<file path="config.mk">
export PLATFORM = asap7
export DESIGN_NAME = pipelined_controller
export DESIGN_NICKNAME = d
export VERILOG_FILES = /design/src/rtl/pipelined_controller.sv
export SDC_FILE = /design/constraint.sdc
export NUM_CORES = 1
export LEC_CHECK = 0
export BUFFER_PORTS_ARGS = -buffer_cell BUFx2_ASAP7_75t_R
export CORE_ASPECT_RATIO = 0.7
export CORE_UTILIZATION = 55
export CORNER = TC
export DETAILED_ROUTE_END_ITERATION = 8
export HOLD_SLACK_MARGIN = 10.0
export PLACE_DENSITY = 0.95
export SYNTH_ARGS = -nofsm -noshare
export SYNTH_HDL_FRONTEND = slang
export SYNTH_SLANG_ARGS = --single-unit
</file>
<file path="constraint.sdc">
# times in ps, capacitances in fF
create_clock -name clk -period 380 [get_ports clk]
set_input_delay 57 -clock clk [delete_from_list [all_inputs] [get_ports clk]]
set_output_delay 57 -clock clk [all_outputs]
set_load 0.5 [all_outputs]
</file>
<file path="src/rtl/pipelined_controller.sv">
// pipelined_controller
//   Control path for the 5-stage RISC-V pipeline. Decodes the IF/ID
//   instruction in the D stage. Control then moves through the ID/EX, EX/MEM
//   and MEM/WB registers. The branch/jump redirect is resolved in E from the
//   ALU flags.
//
//   Optional feature: define CTRL_ILLEGAL_TRAP_EN to add the illegal_e
//   output. It is a registered flag for an unrecognised opcode or an
//   unsupported R-type encoding.
//
//   Parameters
//     ALUC_W      ALU control code width (>= 4)
//     FUNC3_PIPE  1: mem_size_m = funct3 of the M instruction; 0: fixed 3'b010
//
//   Ports
//     clk, rst                 clock, synchronous active-low reset
//     op_d/func3_d/func7_d     instruction fields from IF/ID
//     flush_e                  load a NOP bubble into ID/EX
//     zero_e/lt_e/ltu_e        ALU flags for the instruction in E
//     imm_src_d                immediate format (combinational)
//     alu_src_e, alu_ctrl_e    ALU operand select / operation
//     jalr_e, pc_src_e         redirect target select / take redirect
//     load_e                   E instruction is a load
//     reg_write_m, mem_write_m, mem_size_m
//     reg_write_w, result_src_w
//     illegal_e                (CTRL_ILLEGAL_TRAP_EN only)
module pipelined_controller #(
   parameter int ALUC_W     = 4,
   parameter bit FUNC3_PIPE = 1'b1
) (
   input  logic              clk,
   input  logic              rst,
   input  logic [6:0]        op_d,
   input  logic [2:0]        func3_d,
   input  logic [6:0]        func7_d,
   input  logic              flush_e,
   input  logic              zero_e,
   input  logic              lt_e,
   input  logic              ltu_e,
   output logic [2:0]        imm_src_d,
   output logic              alu_src_e,
   output logic [ALUC_W-1:0] alu_ctrl_e,
   output logic              jalr_e,
   output logic              pc_src_e,
   output logic              load_e,
   output logic              reg_write_m,
   output logic              mem_write_m,
   output logic [2:0]        mem_size_m,
   output logic              reg_write_w,
   output logic [1:0]        result_src_w
`ifdef CTRL_ILLEGAL_TRAP_EN
   ,
   output logic              illegal_e
`endif
);

   localparam logic [6:0] OP_R    = 7'b0110011;
   localparam logic [6:0] OP_I    = 7'b0010011;
   localparam logic [6:0] OP_LOAD = 7'b0000011;
   localparam logic [6:0] OP_STORE= 7'b0100011;
   localparam logic [6:0] OP_BR   = 7'b1100011;
   localparam logic [6:0] OP_JAL  = 7'b1101111;
   localparam logic [6:0] OP_JALR = 7'b1100111;
   localparam logic [6:0] OP_LUI  = 7'b0110111;

   localparam logic [ALUC_W-1:0] ALU_AND  = ALUC_W'(4'b0000);
   localparam logic [ALUC_W-1:0] ALU_OR   = ALUC_W'(4'b0001);
   localparam logic [ALUC_W-1:0] ALU_ADD  = ALUC_W'(4'b0010);
   localparam logic [ALUC_W-1:0] ALU_XOR  = ALUC_W'(4'b0011);
   localparam logic [ALUC_W-1:0] ALU_SLT  = ALUC_W'(4'b0100);
   localparam logic [ALUC_W-1:0] ALU_SLTU = ALUC_W'(4'b0101);
   localparam logic [ALUC_W-1:0] ALU_SUB  = ALUC_W'(4'b0110);
   localparam logic [ALUC_W-1:0] ALU_SLL  = ALUC_W'(4'b0111);
   localparam logic [ALUC_W-1:0] ALU_SRL  = ALUC_W'(4'b1000);
   localparam logic [ALUC_W-1:0] ALU_SRA  = ALUC_W'(4'b1001);

   typedef struct packed {
      logic              reg_write;
      logic [1:0]        result_src;
      logic              mem_write;
      logic              jump;
      logic              branch;
      logic              alu_src;
      logic              jalr;
      logic              load;
      logic [2:0]        func3;
      logic [ALUC_W-1:0] alu_ctrl;
   } ctrl_t;

   ctrl_t      dec;
   ctrl_t      bubble;
   ctrl_t      id_ex;
   logic       r_ok;
   logic       cond;
   logic       reg_write_m_q;
   logic       mem_write_m_q;
   logic [1:0] result_src_m;
   logic [2:0] func3_m;
   logic       reg_write_w_q;
   logic [1:0] result_src_w_q;

   // Supported R-type encodings: every funct3 with funct7=0, or SUB/SRA with funct7[5].
   assign r_ok = (func7_d == 7'b0000000) ||
                 (func7_d == 7'b0100000 && (func3_d == 3'b000 || func3_d == 3'b101));

   always_comb begin
      bubble          = '0;
      bubble.alu_ctrl = ALU_ADD;
   end

   always_comb begin
      dec          = bubble;
      dec.func3    = func3_d;
      imm_src_d    = 3'b000;
      case (op_d)
         OP_R: begin
            if (r_ok) begin
               dec.reg_write = 1'b1;
               case (func3_d)
                  3'b000:  dec.alu_ctrl = func7_d[5] ? ALU_SUB : ALU_ADD;
                  3'b001:  dec.alu_ctrl = ALU_SLL;
                  3'b010:  dec.alu_ctrl = ALU_SLT;
                  3'b011:  dec.alu_ctrl = ALU_SLTU;
                  3'b100:  dec.alu_ctrl = ALU_XOR;
                  3'b101:  dec.alu_ctrl = func7_d[5] ? ALU_SRA : ALU_SRL;
                  3'b110:  dec.alu_ctrl = ALU_OR;
                  default: dec.alu_ctrl = ALU_AND;
               endcase
            end
         end
         OP_I: begin
            dec.alu_src   = 1'b1;
            dec.reg_write = 1'b1;
            case (func3_d)
               3'b000:  dec.alu_ctrl = ALU_ADD;
               3'b001:  dec.alu_ctrl = ALU_SLL;
               3'b010:  dec.alu_ctrl = ALU_SLT;
               3'b011:  dec.alu_ctrl = ALU_SLTU;
               3'b100:  dec.alu_ctrl = ALU_XOR;
               3'b101:  dec.alu_ctrl = func7_d[5] ? ALU_SRA : ALU_SRL;
               3'b110:  dec.alu_ctrl = ALU_OR;
               default: dec.alu_ctrl = ALU_AND;
            endcase
         end
         OP_LOAD: begin
            dec.alu_src    = 1'b1;
            dec.result_src = 2'b01;
            dec.reg_write  = 1'b1;
            dec.load       = 1'b1;
         end
         OP_STORE: begin
            imm_src_d     = 3'b001;
            dec.alu_src   = 1'b1;
            dec.mem_write = 1'b1;
         end
         OP_BR: begin
            imm_src_d    = 3'b010;
            dec.alu_ctrl = ALU_SUB;
            dec.branch   = 1'b1;
         end
         OP_JAL: begin
            imm_src_d      = 3'b011;
            dec.result_src = 2'b10;
            dec.reg_write  = 1'b1;
            dec.jump       = 1'b1;
         end
         OP_JALR: begin
            dec.jalr       = 1'b1;
            dec.jump       = 1'b1;
            dec.alu_src    = 1'b1;
            dec.result_src = 2'b10;
            dec.reg_write  = 1'b1;
         end
         OP_LUI: begin
            imm_src_d      = 3'b100;
            dec.result_src = 2'b11;
            dec.reg_write  = 1'b1;
         end
         default: ;
      endcase
   end

   always_ff @(posedge clk) begin
      if (!rst) begin
         id_ex          <= bubble;
         reg_write_m_q  <= 1'b0;
         mem_write_m_q  <= 1'b0;
         result_src_m   <= 2'b00;
         func3_m        <= 3'b000;
         reg_write_w_q  <= 1'b0;
         result_src_w_q <= 2'b00;
      end else begin
         id_ex          <= flush_e ? bubble : dec;
         reg_write_m_q  <= id_ex.reg_write;
         mem_write_m_q  <= id_ex.mem_write;
         result_src_m   <= id_ex.result_src;
         func3_m        <= id_ex.func3;
         reg_write_w_q  <= reg_write_m_q;
         result_src_w_q <= result_src_m;
      end
   end

   always_comb begin
      cond = 1'b0;
      case (id_ex.func3)
         3'b000:  cond = zero_e;
         3'b001:  cond = !zero_e;
         3'b100:  cond = lt_e;
         3'b101:  cond = !lt_e;
         3'b110:  cond = ltu_e;
         3'b111:  cond = !ltu_e;
         default: cond = 1'b0;
      endcase
   end

   assign alu_src_e    = id_ex.alu_src;
   assign alu_ctrl_e   = id_ex.alu_ctrl;
   assign jalr_e       = id_ex.jalr;
   assign load_e       = id_ex.load;
   assign pc_src_e     = id_ex.jump | (id_ex.branch & cond);
   assign reg_write_m  = reg_write_m_q;
   assign mem_write_m  = mem_write_m_q;
   assign mem_size_m   = FUNC3_PIPE ? func3_m : 3'b010;
   assign reg_write_w  = reg_write_w_q;
   assign result_src_w = result_src_w_q;

`ifdef CTRL_ILLEGAL_TRAP_EN
   logic illegal_d;
   logic illegal_q;

   assign illegal_d = !(op_d inside {OP_R, OP_I, OP_LOAD, OP_STORE, OP_BR, OP_JAL, OP_JALR, OP_LUI}) ||
                      (op_d == OP_R && !r_ok);

   always_ff @(posedge clk) begin
      if (!rst || flush_e) illegal_q <= 1'b0;
      else                 illegal_q <= illegal_d;
   end

   assign illegal_e = illegal_q;
`endif

endmodule

</file>
==> results by group, run 1 <==
Run status
  – Status: complete, no violations

Critical path
  – Crit Path Max Fanout: 4
  – CP Launch Type: flop
  – CP Class: flop to primary output
  – Depth of the most critical reg-to-reg path: 2
  – R2r endpoint: mem_size_m[0]$_SDFF_PN0_
  – Critical Path Sink Type: primary output
  – Crit path DAT: 245 ps
  – R2R Setup Slk: 263 ps
  – CP required: between 300 and 400 ps
  – FF-to-FF Start: id_ex[4]$_SDFF_PP0_

STA
  – Max-slew violations: 0
  – Final Cycle Share: 79.5%
  – Max transition margin: 83.3%
  – RSZ-0062 raised after global routing: false
  – Endpoints failing setup: 0
  – Hold slack: 21.7 ps
  – Total negative slack: 0 ps
  – Fmax achieved: 3.31 GHz
  – Worst setup margin: 78.0 ps
  – Final Hold Viols: 0
  – Worst Skew: 4.56 ps
  – Worst-Margin Slew: 53.3 ps
  – Crit path time final: just over 300 ps

Synthesis
  – Mapped Avg Cell Area: 0.124 µm²
  – Post-Syn Area: 16.9 µm²
  – Sequential-to-total area share from yosys stat: 44.9%
  – Syn_nets: 159
  – Synth unique cells: 29
  – YS warnings: 1
  – Cell count after synthesis: 136
  – FF+latch count, synth: 26

GRT
  – Gr ovfl total: 0
  – Vias in the first global route: between 1000 and 1500
  – Gr usage total: 6.44%
  – Largest net degree at the start of global routing: 16
  – First-pass GRT wire length: slightly below 500 µm

Clock tree
  – CTS Buf Count: 3
  – Post-CTS Hold Fix Bufs: 0
  – Post-CTS setup buffers: 0
  – CTS tree: built
  – CTS max path bufs: 2
  – Htree depth: 1
  – Clock-pin slew on the worst setup and hold paths: 44 ps
  – Root Buffer Master: BUFx2
  – Clock latency on the worst-skew pair: 51 ps
  – Sink Count: 26
  – Post-CTS Resized: 0

Die
  – Core region area: 28.5 µm²
  – DIE HEIGHT: 6.64 µm
  – Initial Util: 59.4%
  – Die ar.: 57.3 µm²
  – Top Ports: 42
  – Row cnt: 16
  – Die X: 8.63 µm

Routing
  – First-pass detailed-route iteration total: 4
  – Remaining DRCs: 0
  – Starting DRC count in detailed routing: 15
  – Vias/cell: 5.86
  – Antenna-violating nets left: 0
  – Final wirelength: 280 µm
  – Via count: 1213
  – WL/cell: around 1.4 µm

Finish
  – Share of layout cells above drive strength 1: a little over two fifths
  – Post-route design area: 20.6 µm²
  – Syn-to-layout area delta: 21.9%
  – Most common cell after layout, fill and taps aside: BUFx2
  – Antenna diodes: 0
  – Final net count: 199
  – Most frequent cells in the layout: BUFx2 (44), INVx1 (34), DFFHQNx1 (26)
  – Non-Filler Instances: 207

Power and ir drop
  – Pwr Density: 6390 nW/µm²
  – VDD IR-drop max: 1.55 mV
  – Leak: between 0.015 and 0.02 µW

Job
  – Max Cap Viol: 0

Placement
  – Hpwl dp: 236 µm
  – Dpl cells: 203
  – GP Congestion: a little under 0.5
  – Pre-CTS WS: 123 ps
  – Port bufs: just over 40
  – Placed cell areas: 20.3 µm²

Worst hold path
  – Hold depth: 2
  – Hold Path End: id_ex[5]$_SDFF_PP0_
  – Hold WC Path Type: primary input to flop
  – HP Start: func3_d[1]
-- layer usage --
layer / wire, µm / share of wire, % / global-route usage, % / vias up
M6: 0 / 0 / 0 / 0
M5: 18 / 6.4 / 2.78 / 0
M2: 105 / 38 / 13.5 / 584
M1: - / - / - / 510
M7: 0 / 0 / 0 / -
M4: 30 / 11 / 2.69 / 22
M3: 126 / 45 / 12.6 / 97
-- per-stage QoR --
stage | total power [µW] | utilization, %
after detailed placement | 102 | 71.4
after CTS | 132 | 72.4
after global routing | 135 | 72.4
final | 132 | 72.4
after floorplan | 94.2 | -
after global placement | 101 | 71.4
-- flip-flops by register name (all words and copies together), names as in the netlist --
name          flops
alu_ctrl_e        4
alu_src_e         1
id_ex             9
jalr_e            1
load_e            1
mem_size_m        3
mem_write_m       1
reg_write_m       1
reg_write_w       1
result_src_m      2
result_src_w      2
-- critical path, cell delays in order, from the launching register on --
cell and delay, ps:
DFFHQNx1 73, XNOR2x2 42, AND3x1 18, AO211x2 23, AO21x1 20, BUFx2 18
-- worst max path at each step --
stage	startpoint	end	cells after the start
global placement	op_d[5]	imm_src_d[0]	5
CTS	id_ex[4]$_SDFF_PP0_	pc_src_e	5
detailed placement	op_d[5]	imm_src_d[0]	5
global route	id_ex[4]$_SDFF_PP0_	pc_src_e	5
finish	id_ex[4]$_SDFF_PP0_	pc_src_e	5
floorplan	id_ex[4]$_SDFF_PP0_	pc_src_e	4
-- kinds of logic (layout without fill, tap and decap cells) --
family | after synthesis | in the layout | synth area share [%]
AND/OR/NAND/NOR | 50 | 50 | 28.8
AO/OA/AOI/OAI | 18 | 18 | 12.6
XOR/XNOR | 2 | 2 | 1.90
buffers and inverters | 40 | 79 | 11.8
flip-flops | 26 | 26 | 44.9
-- area by class of cell --
| class | instances | area (µm²) |
|---|---|---|
| repair buffers | 41 | 2.99 |
| clock inverters | 1 | 0.0729 |
| well taps | 32 | 0.933 |
| clock buffers | 3 | 0.219 |
| multi-input cells | 70 | 7.32 |
| flip-flops and latches | 26 | 7.58 |
| fillers | 139 | 7.86 |
| inverters | 34 | 1.49 |
-- synthesized netlist by cell type --
cell type	count	area [µm²]
INVx1	34	1.49
OR2x2	2	0.175
AND4x1	5	0.510
BUFx6f	1	0.146
AO21x1	6	0.525
NAND2x1	3	0.262
AOI211x1	1	0.175
OR4x1	1	0.102
XNOR2x2	1	0.160
OR3x1	2	0.175
BUFx2	5	0.365
AND4x2	1	0.117
OAI21x1	1	0.117
AND5x1	3	0.350
NOR2x1	1	0.0875
AND3x1	10	0.875
AO221x1	1	0.146
NOR3x1	2	0.321
AO221x2	1	0.160
OA211x2	1	0.117
AND2x4	2	0.292
AND2x2	16	1.40
XOR2x2	1	0.160
DFFHQNx1	26	7.58
AO211x2	1	0.233
AOI21x1	1	0.117
OA21x2	4	0.408
AO22x1	1	0.131
AND3x2	2	0.204
-- power breakdown --
group | switching [µW] | total [µW] | internal, µW
Sequential | 0.455 | 81.5 | 81.0
Clock | 24.4 | 33.8 | 9.37
Combinational | 8.44 | 16.4 | 7.96
Total | 33.3 | 132 | 98.3
Power figures use the tool's default switching activity.
==> run 2, diff against run 1 <==
--- a/config.mk
+++ b/config.mk
@@ -5,13 +5,14 @@
 export SDC_FILE = /design/constraint.sdc
 export NUM_CORES = 1
 export LEC_CHECK = 0
+export ABC_AREA = 1
 export BUFFER_PORTS_ARGS = -buffer_cell BUFx2_ASAP7_75t_R
 export CORE_ASPECT_RATIO = 0.7
-export CORE_UTILIZATION = 55
+export CORE_UTILIZATION = 48
 export CORNER = TC
 export DETAILED_ROUTE_END_ITERATION = 8
 export HOLD_SLACK_MARGIN = 10.0
-export PLACE_DENSITY = 0.95
+export PLACE_DENSITY = 0.87
 export SYNTH_ARGS = -nofsm -noshare
 export SYNTH_HDL_FRONTEND = slang
 export SYNTH_SLANG_ARGS = --single-unit
==> constraint.sdc (replaced) <==
# times in ps, capacitances in fF
create_clock -name clk -period 250 [get_ports clk]
set_input_delay 37.5 -clock clk [delete_from_list [all_inputs] [get_ports clk]]
set_output_delay 37.5 -clock clk [all_outputs]
set_load 0.5 [all_outputs]
==> results by group, run 2 <==
Run status
  – Status: finished, violations left (was complete, no violations)
  – Failing checks: negative setup slack

Synthesis
  – Xor/xnor share of the synthesized area: 3.13% (was 1.90%)
  – Mapped Avg Cell Area: 0.132 µm² (was 0.124 µm²)
  – Async SR Flop Fraction: 0% (unchanged)
  – Synth unique cells: 30 (was 29)
  – Area contributors post-synth: DFFHQNx1 (37%), NOR2x1 (8.5%), INVx1 (5.5%) (was DFFHQNx1 (45%), INVx1 (8.8%), AND2x2 (8.3%))
  – Adder-cell area share of the yosys netlist: 0% (unchanged)
  – Main synth FF type: DFFHQNx1 (unchanged)
  – Sequential-to-total area share from yosys stat: 37.0% (was 44.9%)
  – Post-Syn Area: 20.5 µm² (was 16.9 µm²)
  – FF+latch count, synth: 26 (unchanged)
  – YS warnings: 1 (unchanged)
  – Complex-gate fraction of the synthesized area: 11.9% (was 12.6%)
  – Top-area cell type share of the netlist area: 37.0% (was 44.9%)
  – Commonest cells post-synth: DFFHQNx1 (26), INVx1 (26), NOR2x1 (20) (was INVx1 (34), DFFHQNx1 (26), AND2x2 (16))
  – Cell count after synthesis: 155 (was 136)
  – Post-synth top area cell: DFFHQNx1 (unchanged)
  – Main combinational cell family by area after synthesis: simple AND/OR/NAND/NOR gates (unchanged)
  – Simple-gate share of the synthesized area: 34.6% (was 28.8%)
  – Syn_nets: 178 (was 159)

Routing
  – Final wirelength: 283 µm (was 280 µm)
  – Vias/cell: 5.25 (was 5.86)
  – Starting DRC count in detailed routing: 9 (was 15)
  – M3 wire length: 122 µm (was 126 µm)
  – Antenna-violating nets left: 0 (unchanged)
  – First-pass detailed-route iteration total: 3 (was 4)
  – WL/cell: 1.21 µm (was 1.35 µm)
  – M2 WL: 119 µm (was 105 µm)
  – Via count: 1228 (was 1213)
  – Remaining DRCs: 0 (unchanged)
  – M4 routed WL: 25 µm (was 30 µm)

Critical path
  – FF-to-FF Start: id_ex[6]$_SDFF_PP0_ (was id_ex[4]$_SDFF_PP0_)
  – Max incr delay on CP: 65 ps (was 73 ps)
  – Crit. Startpoint: id_ex[6]$_SDFF_PP0_ (was id_ex[4]$_SDFF_PP0_)
  – Worst setup path endpoint: pc_src_e (unchanged)
  – CP max stage cell: DFFHQNx1 (unchanged)
  – CP most frequent cell: AOI21x1
  – Depth of the most critical reg-to-reg path: 2 (unchanged)
  – R2r endpoint: mem_size_m[2]$_SDFF_PN0_ (was mem_size_m[0]$_SDFF_PN0_)
  – CP required: 213 ps (was 323 ps)
  – CP Launch Type: flop (unchanged)
  – Crit Path Max Fanout: 3 (was 4)
  – CP Class: flop to primary output (unchanged)
  – Crit path cell chain: AND2x2, AOI21x1, XOR2x2, AOI21x1, OAI21x1, BUFx3 (was XNOR2x2, AND3x1, AO211x2, AO21x1, BUFx2)
  – Crit path DAT: 226 ps (was 245 ps)
  – Critical Path Sink Type: primary output (unchanged)
  – R2R Setup Slk: 143 ps (was 263 ps)

GRT
  – Gr usage total: 5.44% (was 6.44%)
  – First-pass GRT wire length: 523 µm (was 481 µm)
  – Largest net degree at the start of global routing: 16 (unchanged)
  – Vias in the first global route: 1323 (was 1190)
  – Gr ovfl total: 0 (unchanged)

Placement
  – GP Congestion: 0.507 (was 0.485)
  – Hpwl dp: 254 µm (was 236 µm)
  – Pre-CTS WS: 30.0 ps (was 123 ps)
  – Port bufs: 41 (unchanged)

Finish
  – Share of layout cells above drive strength 1: 42.9% (was 44.0%)
  – Final-layout fill cell count: 203 (was 139)
  – Largest register FFs: 9 (unchanged)
  – Syn-to-layout area delta: 18.3% (was 21.9%)
  – Biggest register: id_ex (unchanged)
  – Antenna diodes: 0 (unchanged)
  – Final net count: 220 (was 199)
  – Most frequent cells in the layout: BUFx2 (45), INVx1 (26), DFFHQNx1 (26) (was BUFx2 (44), INVx1 (34), DFFHQNx1 (26))
  – Fin util: 60.8% (was 72.4%)
  – Most common cell after layout, fill and taps aside: BUFx2 (unchanged)

Die
  – Core region area: 39.9 µm² (was 28.5 µm²)
  – Die X: 9.81 µm (was 8.63 µm)
  – Initial Util: 51.4% (was 59.4%)
  – Row cnt: 19 (was 16)
  – Top Ports: 42 (unchanged)
  – Die ar.: 73.3 µm² (was 57.3 µm²)
  – DIE HEIGHT: 7.47 µm (was 6.64 µm)

STA
  – Worst Skew: 4.69 ps (was 4.56 ps)
  – Final Hold Viols: 0 (unchanged)
  – Hold slack: 14.3 ps (was 21.7 ps)
  – Total negative slack: -13.8 ps (was 0 ps)
  – RSZ-0062 raised after global routing: true (was false)
  – Max transition margin: 86.3% (was 83.3%)
  – Max-slew violations: 0 (unchanged)
  – Worst setup margin: -13.8 ps (was 78.0 ps)
  – Crit path time final: 264 ps
  – Endpoints failing setup: 1 (was 0)
  – Worst-Margin Slew: 43.9 ps (was 53.3 ps)
  – Final Cycle Share: 106%
  – Fmax achieved: around 3.8 GHz

Worst hold path
  – Hold depth: 3 (was 2)
  – Hold WC Path Type: primary input to flop (unchanged)

Job
  – Max Cap Viol: 0 (unchanged)

Power and ir drop
  – Power Total: 211 µW (was 132 µW)
  – Leak: 0.0201 µW (was 0.0188 µW)
  – VDD IR-drop max: 2.56 mV (was 1.55 mV)
  – Pwr Density: 8700 nW/µm² (was 6390 nW/µm²)

Clock tree
  – CTS max path bufs: 2 (unchanged)
  – Clock latency on the worst-skew pair: 51 ps (about the same)
  – Clock-pin slew on the worst setup and hold paths: 43 ps (was 44 ps)
  – Root Buffer Master: BUFx2 (unchanged)
  – Htree depth: 1 (unchanged)
  – CTS tree: built (unchanged)
  – Sink Count: 26 (unchanged)
  – CTS Buf Count: 3 (unchanged)
## run 2: cell types whose count changed in the layout (fill, tap and decap cells not counted), moves of 6 or more
cell,before,now
NOR2x1,1,20
AND3x1,10,3
AND2x2,16,10
AOI21x1,1,7
INVx1,34,26
## run 2: logic make-up (layout without fill, tap and decap cells)
family                    count (synthesis)  after routing
DFF                                      26             26
xor gates and xnor gates                  4              4
buffers and inverters                    42             83
and+or+nand+nor                          62             62
AOI/OAI and AO/OA                        21             21
## run 2: power breakdown
group | internal [µW] | total, µW | switching (µW) | leakage, µW
clock | 14.2 | 51.3 | 37.0 | 0.000281
combinational | 15.2 | 35.8 | 20.6 | 0.0141
sequential | 123 | 124 | 0.782 | 0.00570
## run 2: area by class of cell
type | instances | area, µm² | area share [%]
clock buffers | 3 | 0.219 | 0.902
well taps | 38 | 1.11 | 4.57
repair buffers | 46 | 3.41 | 14.1
inverters | 33 | 1.68 | 6.92
flip-flops and latches | 26 | 7.58 | 31.3
clock inverters | 1 | 0.0729 | 0.301
multi-input cells | 87 | 10.2 | 42.0
## run 2: how the worst min path moves through the flow
stage,start,to,slack (ps)
after floorplan,func3_d[1],id_ex[5]$_SDFF_PP0_,45
after global placement,id_ex[14]$_SDFF_PP0_,result_src_m[1]$_SDFF_PN0_,49
after detailed placement,id_ex[13]$_SDFF_PP0_,result_src_m[0]$_SDFF_PN0_,49
after CTS,func3_d[0],alu_ctrl_e[0]$_SDFF_PP0_,14
after global routing,op_d[3],alu_src_e$_SDFF_PP0_,12
final,func3_d[0],alu_ctrl_e[0]$_SDFF_PP0_,14
## run 2: worst max-delay path, delay by kind of cell (launching register included)
kind,cells,cell delay [ps]
AO/OA/AOI/OAI,3,33
flip-flops,1,65
buffers and inverters,1,18
AND/OR/NAND/NOR,1,24
XOR/XNOR,1,35
## run 2: metrics by stage
stage	instance area [µm²]	std cells
after floorplan	20.5	155
after global placement	23.7	227
after detailed placement	23.7	227
after CTS	24.2	234
after global routing	24.2	234
final	24.2	234
## run 2: repair_timing
action,in CTS,in global routing
hold buffers,2,0
setup buffers,1,0
resized for setup,1,0
hold endpoints to repair,2,0
setup endpoints to repair,1,1
## run 2: layer usage
metal | track usage [%] | part of all wire (%)
M7 | 0 | 0
M6 | 0 | 0
M5 | 2.60 | 6.0
M4 | 2.58 | 8.8
M3 | 10.0 | 43
M2 | 11.5 | 42
==> run 3, diff against run 2 <==
--- a/config.mk
+++ b/config.mk
@@ -12,7 +12,7 @@
 export CORNER = TC
 export DETAILED_ROUTE_END_ITERATION = 8
 export HOLD_SLACK_MARGIN = 10.0
-export PLACE_DENSITY = 0.87
+export PLACE_DENSITY = 0.86
 export SYNTH_ARGS = -nofsm -noshare
 export SYNTH_HDL_FRONTEND = slang
 export SYNTH_SLANG_ARGS = --single-unit
==> results by group, run 3 (synthesis gave the netlist of run 2 again) <==
Die
  – Top Ports: 42 (unchanged)
  – Core region area: 39.9 µm² (unchanged)
  – DIE HEIGHT: 7.47 µm (unchanged)
  – Die X: 9.81 µm (unchanged)
  – Die ar.: 73.3 µm² (unchanged)
  – Initial Util: 51.4% (unchanged)
  – Row cnt: 19 (unchanged)

Finish
  – Fin util: 61.4% (was 60.8%)
  – Most common cell after layout, fill and taps aside: BUFx2 (unchanged)
  – Final-layout fill cell count: 226 (was 203)
  – Largest register FFs: 9 (unchanged)
  – Multi-input gate area: 10.2 µm² (unchanged)
  – Biggest register: id_ex (unchanged)
  – Storage element area: 7.58 µm² (unchanged)
  – Syn-to-layout area delta: 19.6% (was 18.3%)
  – Most frequent cells in the layout: BUFx2 (45), INVx1 (26), DFFHQNx1 (26) (unchanged)
  – Antenna diodes: 0 (unchanged)
  – Share of layout cells above drive strength 1: 43.7% (was 42.9%)
  – Final net count: 223 (was 220)

Placement
  – Pre-CTS WS: 29.7 ps (was 30.0 ps)
  – Hpwl dp: 253 µm (was 254 µm)
  – GP Congestion: 0.510 (was 0.507)
  – Port bufs: 41 (unchanged)

Critical path
  – Crit path DAT: 226 ps (about the same)
  – CP Class: flop to primary output (unchanged)
  – CP Launch Type: flop (unchanged)
  – CP required: 213 ps (about the same)
  – Critical Path Sink Type: primary output (unchanged)
  – Crit Path Max Fanout: 3 (unchanged)

Worst hold path
  – Hold WC Path Type: primary input to flop (unchanged)

Routing
  – Remaining DRCs: 0 (unchanged)
  – Final wirelength: 288 µm (was 283 µm)
  – WL/cell: 1.22 µm (was 1.21 µm)
  – Vias/cell: 5.26 (was 5.25)
  – Antenna-violating nets left: 0 (unchanged)
  – First-pass detailed-route iteration total: 2 (was 3)
  – Via count: 1247 (was 1228)
  – Starting DRC count in detailed routing: 15 (was 9)

GRT
  – Vias in the first global route: 1328 (was 1323)
  – Gr ovfl total: 0 (unchanged)
  – Largest net degree at the start of global routing: 16 (unchanged)
  – First-pass GRT wire length: 531 µm (was 523 µm)
  – Gr usage total: 5.51% (was 5.44%)

Clock tree
  – Sink Count: 26 (unchanged)
  – Root Buffer Master: BUFx2 (unchanged)
  – Clock-pin slew on the worst setup and hold paths: 44 ps (was 43 ps)
  – CTS max path bufs: 2 (unchanged)
  – Htree depth: 1 (unchanged)
  – Clock latency on the worst-skew pair: 50 ps (was 51 ps)
  – CTS tree: built (unchanged)
  – CTS Buf Count: 3 (unchanged)

STA
  – Crit path time final: 264 ps (about the same)
  – Fmax achieved: 3.79 GHz (about the same)
  – Final Hold Viols: 0 (unchanged)
  – Total negative slack: -13.6 ps (was -13.8 ps)
  – RSZ-0062 raised after global routing: true (unchanged)
  – Max transition margin: 86.2% (was 86.3%)
  – Worst Skew: 4.42 ps (was 4.69 ps)
  – Final Cycle Share: 105% (was 106%)
  – Worst setup margin: -13.6 ps (was -13.8 ps)
  – Max-slew violations: 0 (unchanged)
  – Worst-Margin Slew: 44.2 ps (was 43.9 ps)
  – Endpoints failing setup: 1 (unchanged)

Power and ir drop
  – Leak: 0.0206 µW (was 0.0201 µW)
  – Power Total: 212 µW (was 211 µW)
  – Pwr Density: 8640 nW/µm² (was 8700 nW/µm²)
  – VDD IR-drop max: 3.16 mV (was 2.56 mV)

Run status
  – Status: finished, violations left (unchanged)
  – Failing checks: negative setup slack (unchanged)

Job
  – Max Cap Viol: 0 (unchanged)
[run 3: changes by cell type in the layout (fill, tap and decap cells not counted)]
cell and change:
BUFx3 +3
[run 3: metrics by stage]
step / std cells / area (µm²) / hold WS, ps
after floorplan: 155 / 20.5 / 44.5
after global placement: 227 / 23.7 / 48.7
after detailed placement: 227 / 23.7 / 49.1
after CTS: 236 / 24.4 / 13.4
after global routing: 237 / 24.5 / 12.4
final: 237 / 24.5 / 13.8
[run 3: metal layers]
metal | global-route usage, % | vias up | wire, µm
M5 | 1.68 | 0 | 13
M3 | 10.7 | 68 | 131
M7 | 0 | - | 0
M6 | 0 | 0 | 0
M4 | 3.01 | 24 | 28
M2 | 11.5 | 606 | 114
M1 | - | 549 | -
[run 3: final timing paths]
path	slack, ps	start	endpoint	cells past startpoint
max reg2reg	128	id_ex[6]$_SDFF_PP0_	mem_size_m[2]$_SDFF_PN0_	3
max	-14	id_ex[6]$_SDFF_PP0_	pc_src_e	6
min	14	func3_d[0]	alu_ctrl_e[0]$_SDFF_PP0_	3
min reg2reg	44	id_ex[13]$_SDFF_PP0_	result_src_m[0]$_SDFF_PN0_	1
[run 3: timing repair]
item	in CTS	in global routing
hold buffers	2	0
hold endpoints to repair	2	0
setup buffers	3	1
setup endpoints to repair	1	1
resized for setup	1	0
[run 3: where the power goes]
| group | switching [µW] | total [µW] | internal [µW] |
|---|---|---|---|
| clock network | 37.0 | 51.2 | 14.2 |
| logic | 20.8 | 36.6 | 15.8 |
| registers | 0.753 | 124 | 123 |
| total | 58.5 | 212 | 153 |
[run 3: final cells by class]
type	count	area share, %
clock buffer	3	0.892
clock inverter	1	0.297
inverter	33	6.84
multi-input combinational	87	41.5
sequential	26	30.9
tap	38	4.52
timing repair buffer	49	15.0
[run 3: critical path, cell delays in order (launching register included)]
cell and delay [ps]:
DFFHQNx1 65, AND2x2 24, AOI21x1 9, XOR2x2 35, AOI21x1 10, OAI21x1 14, BUFx3 18
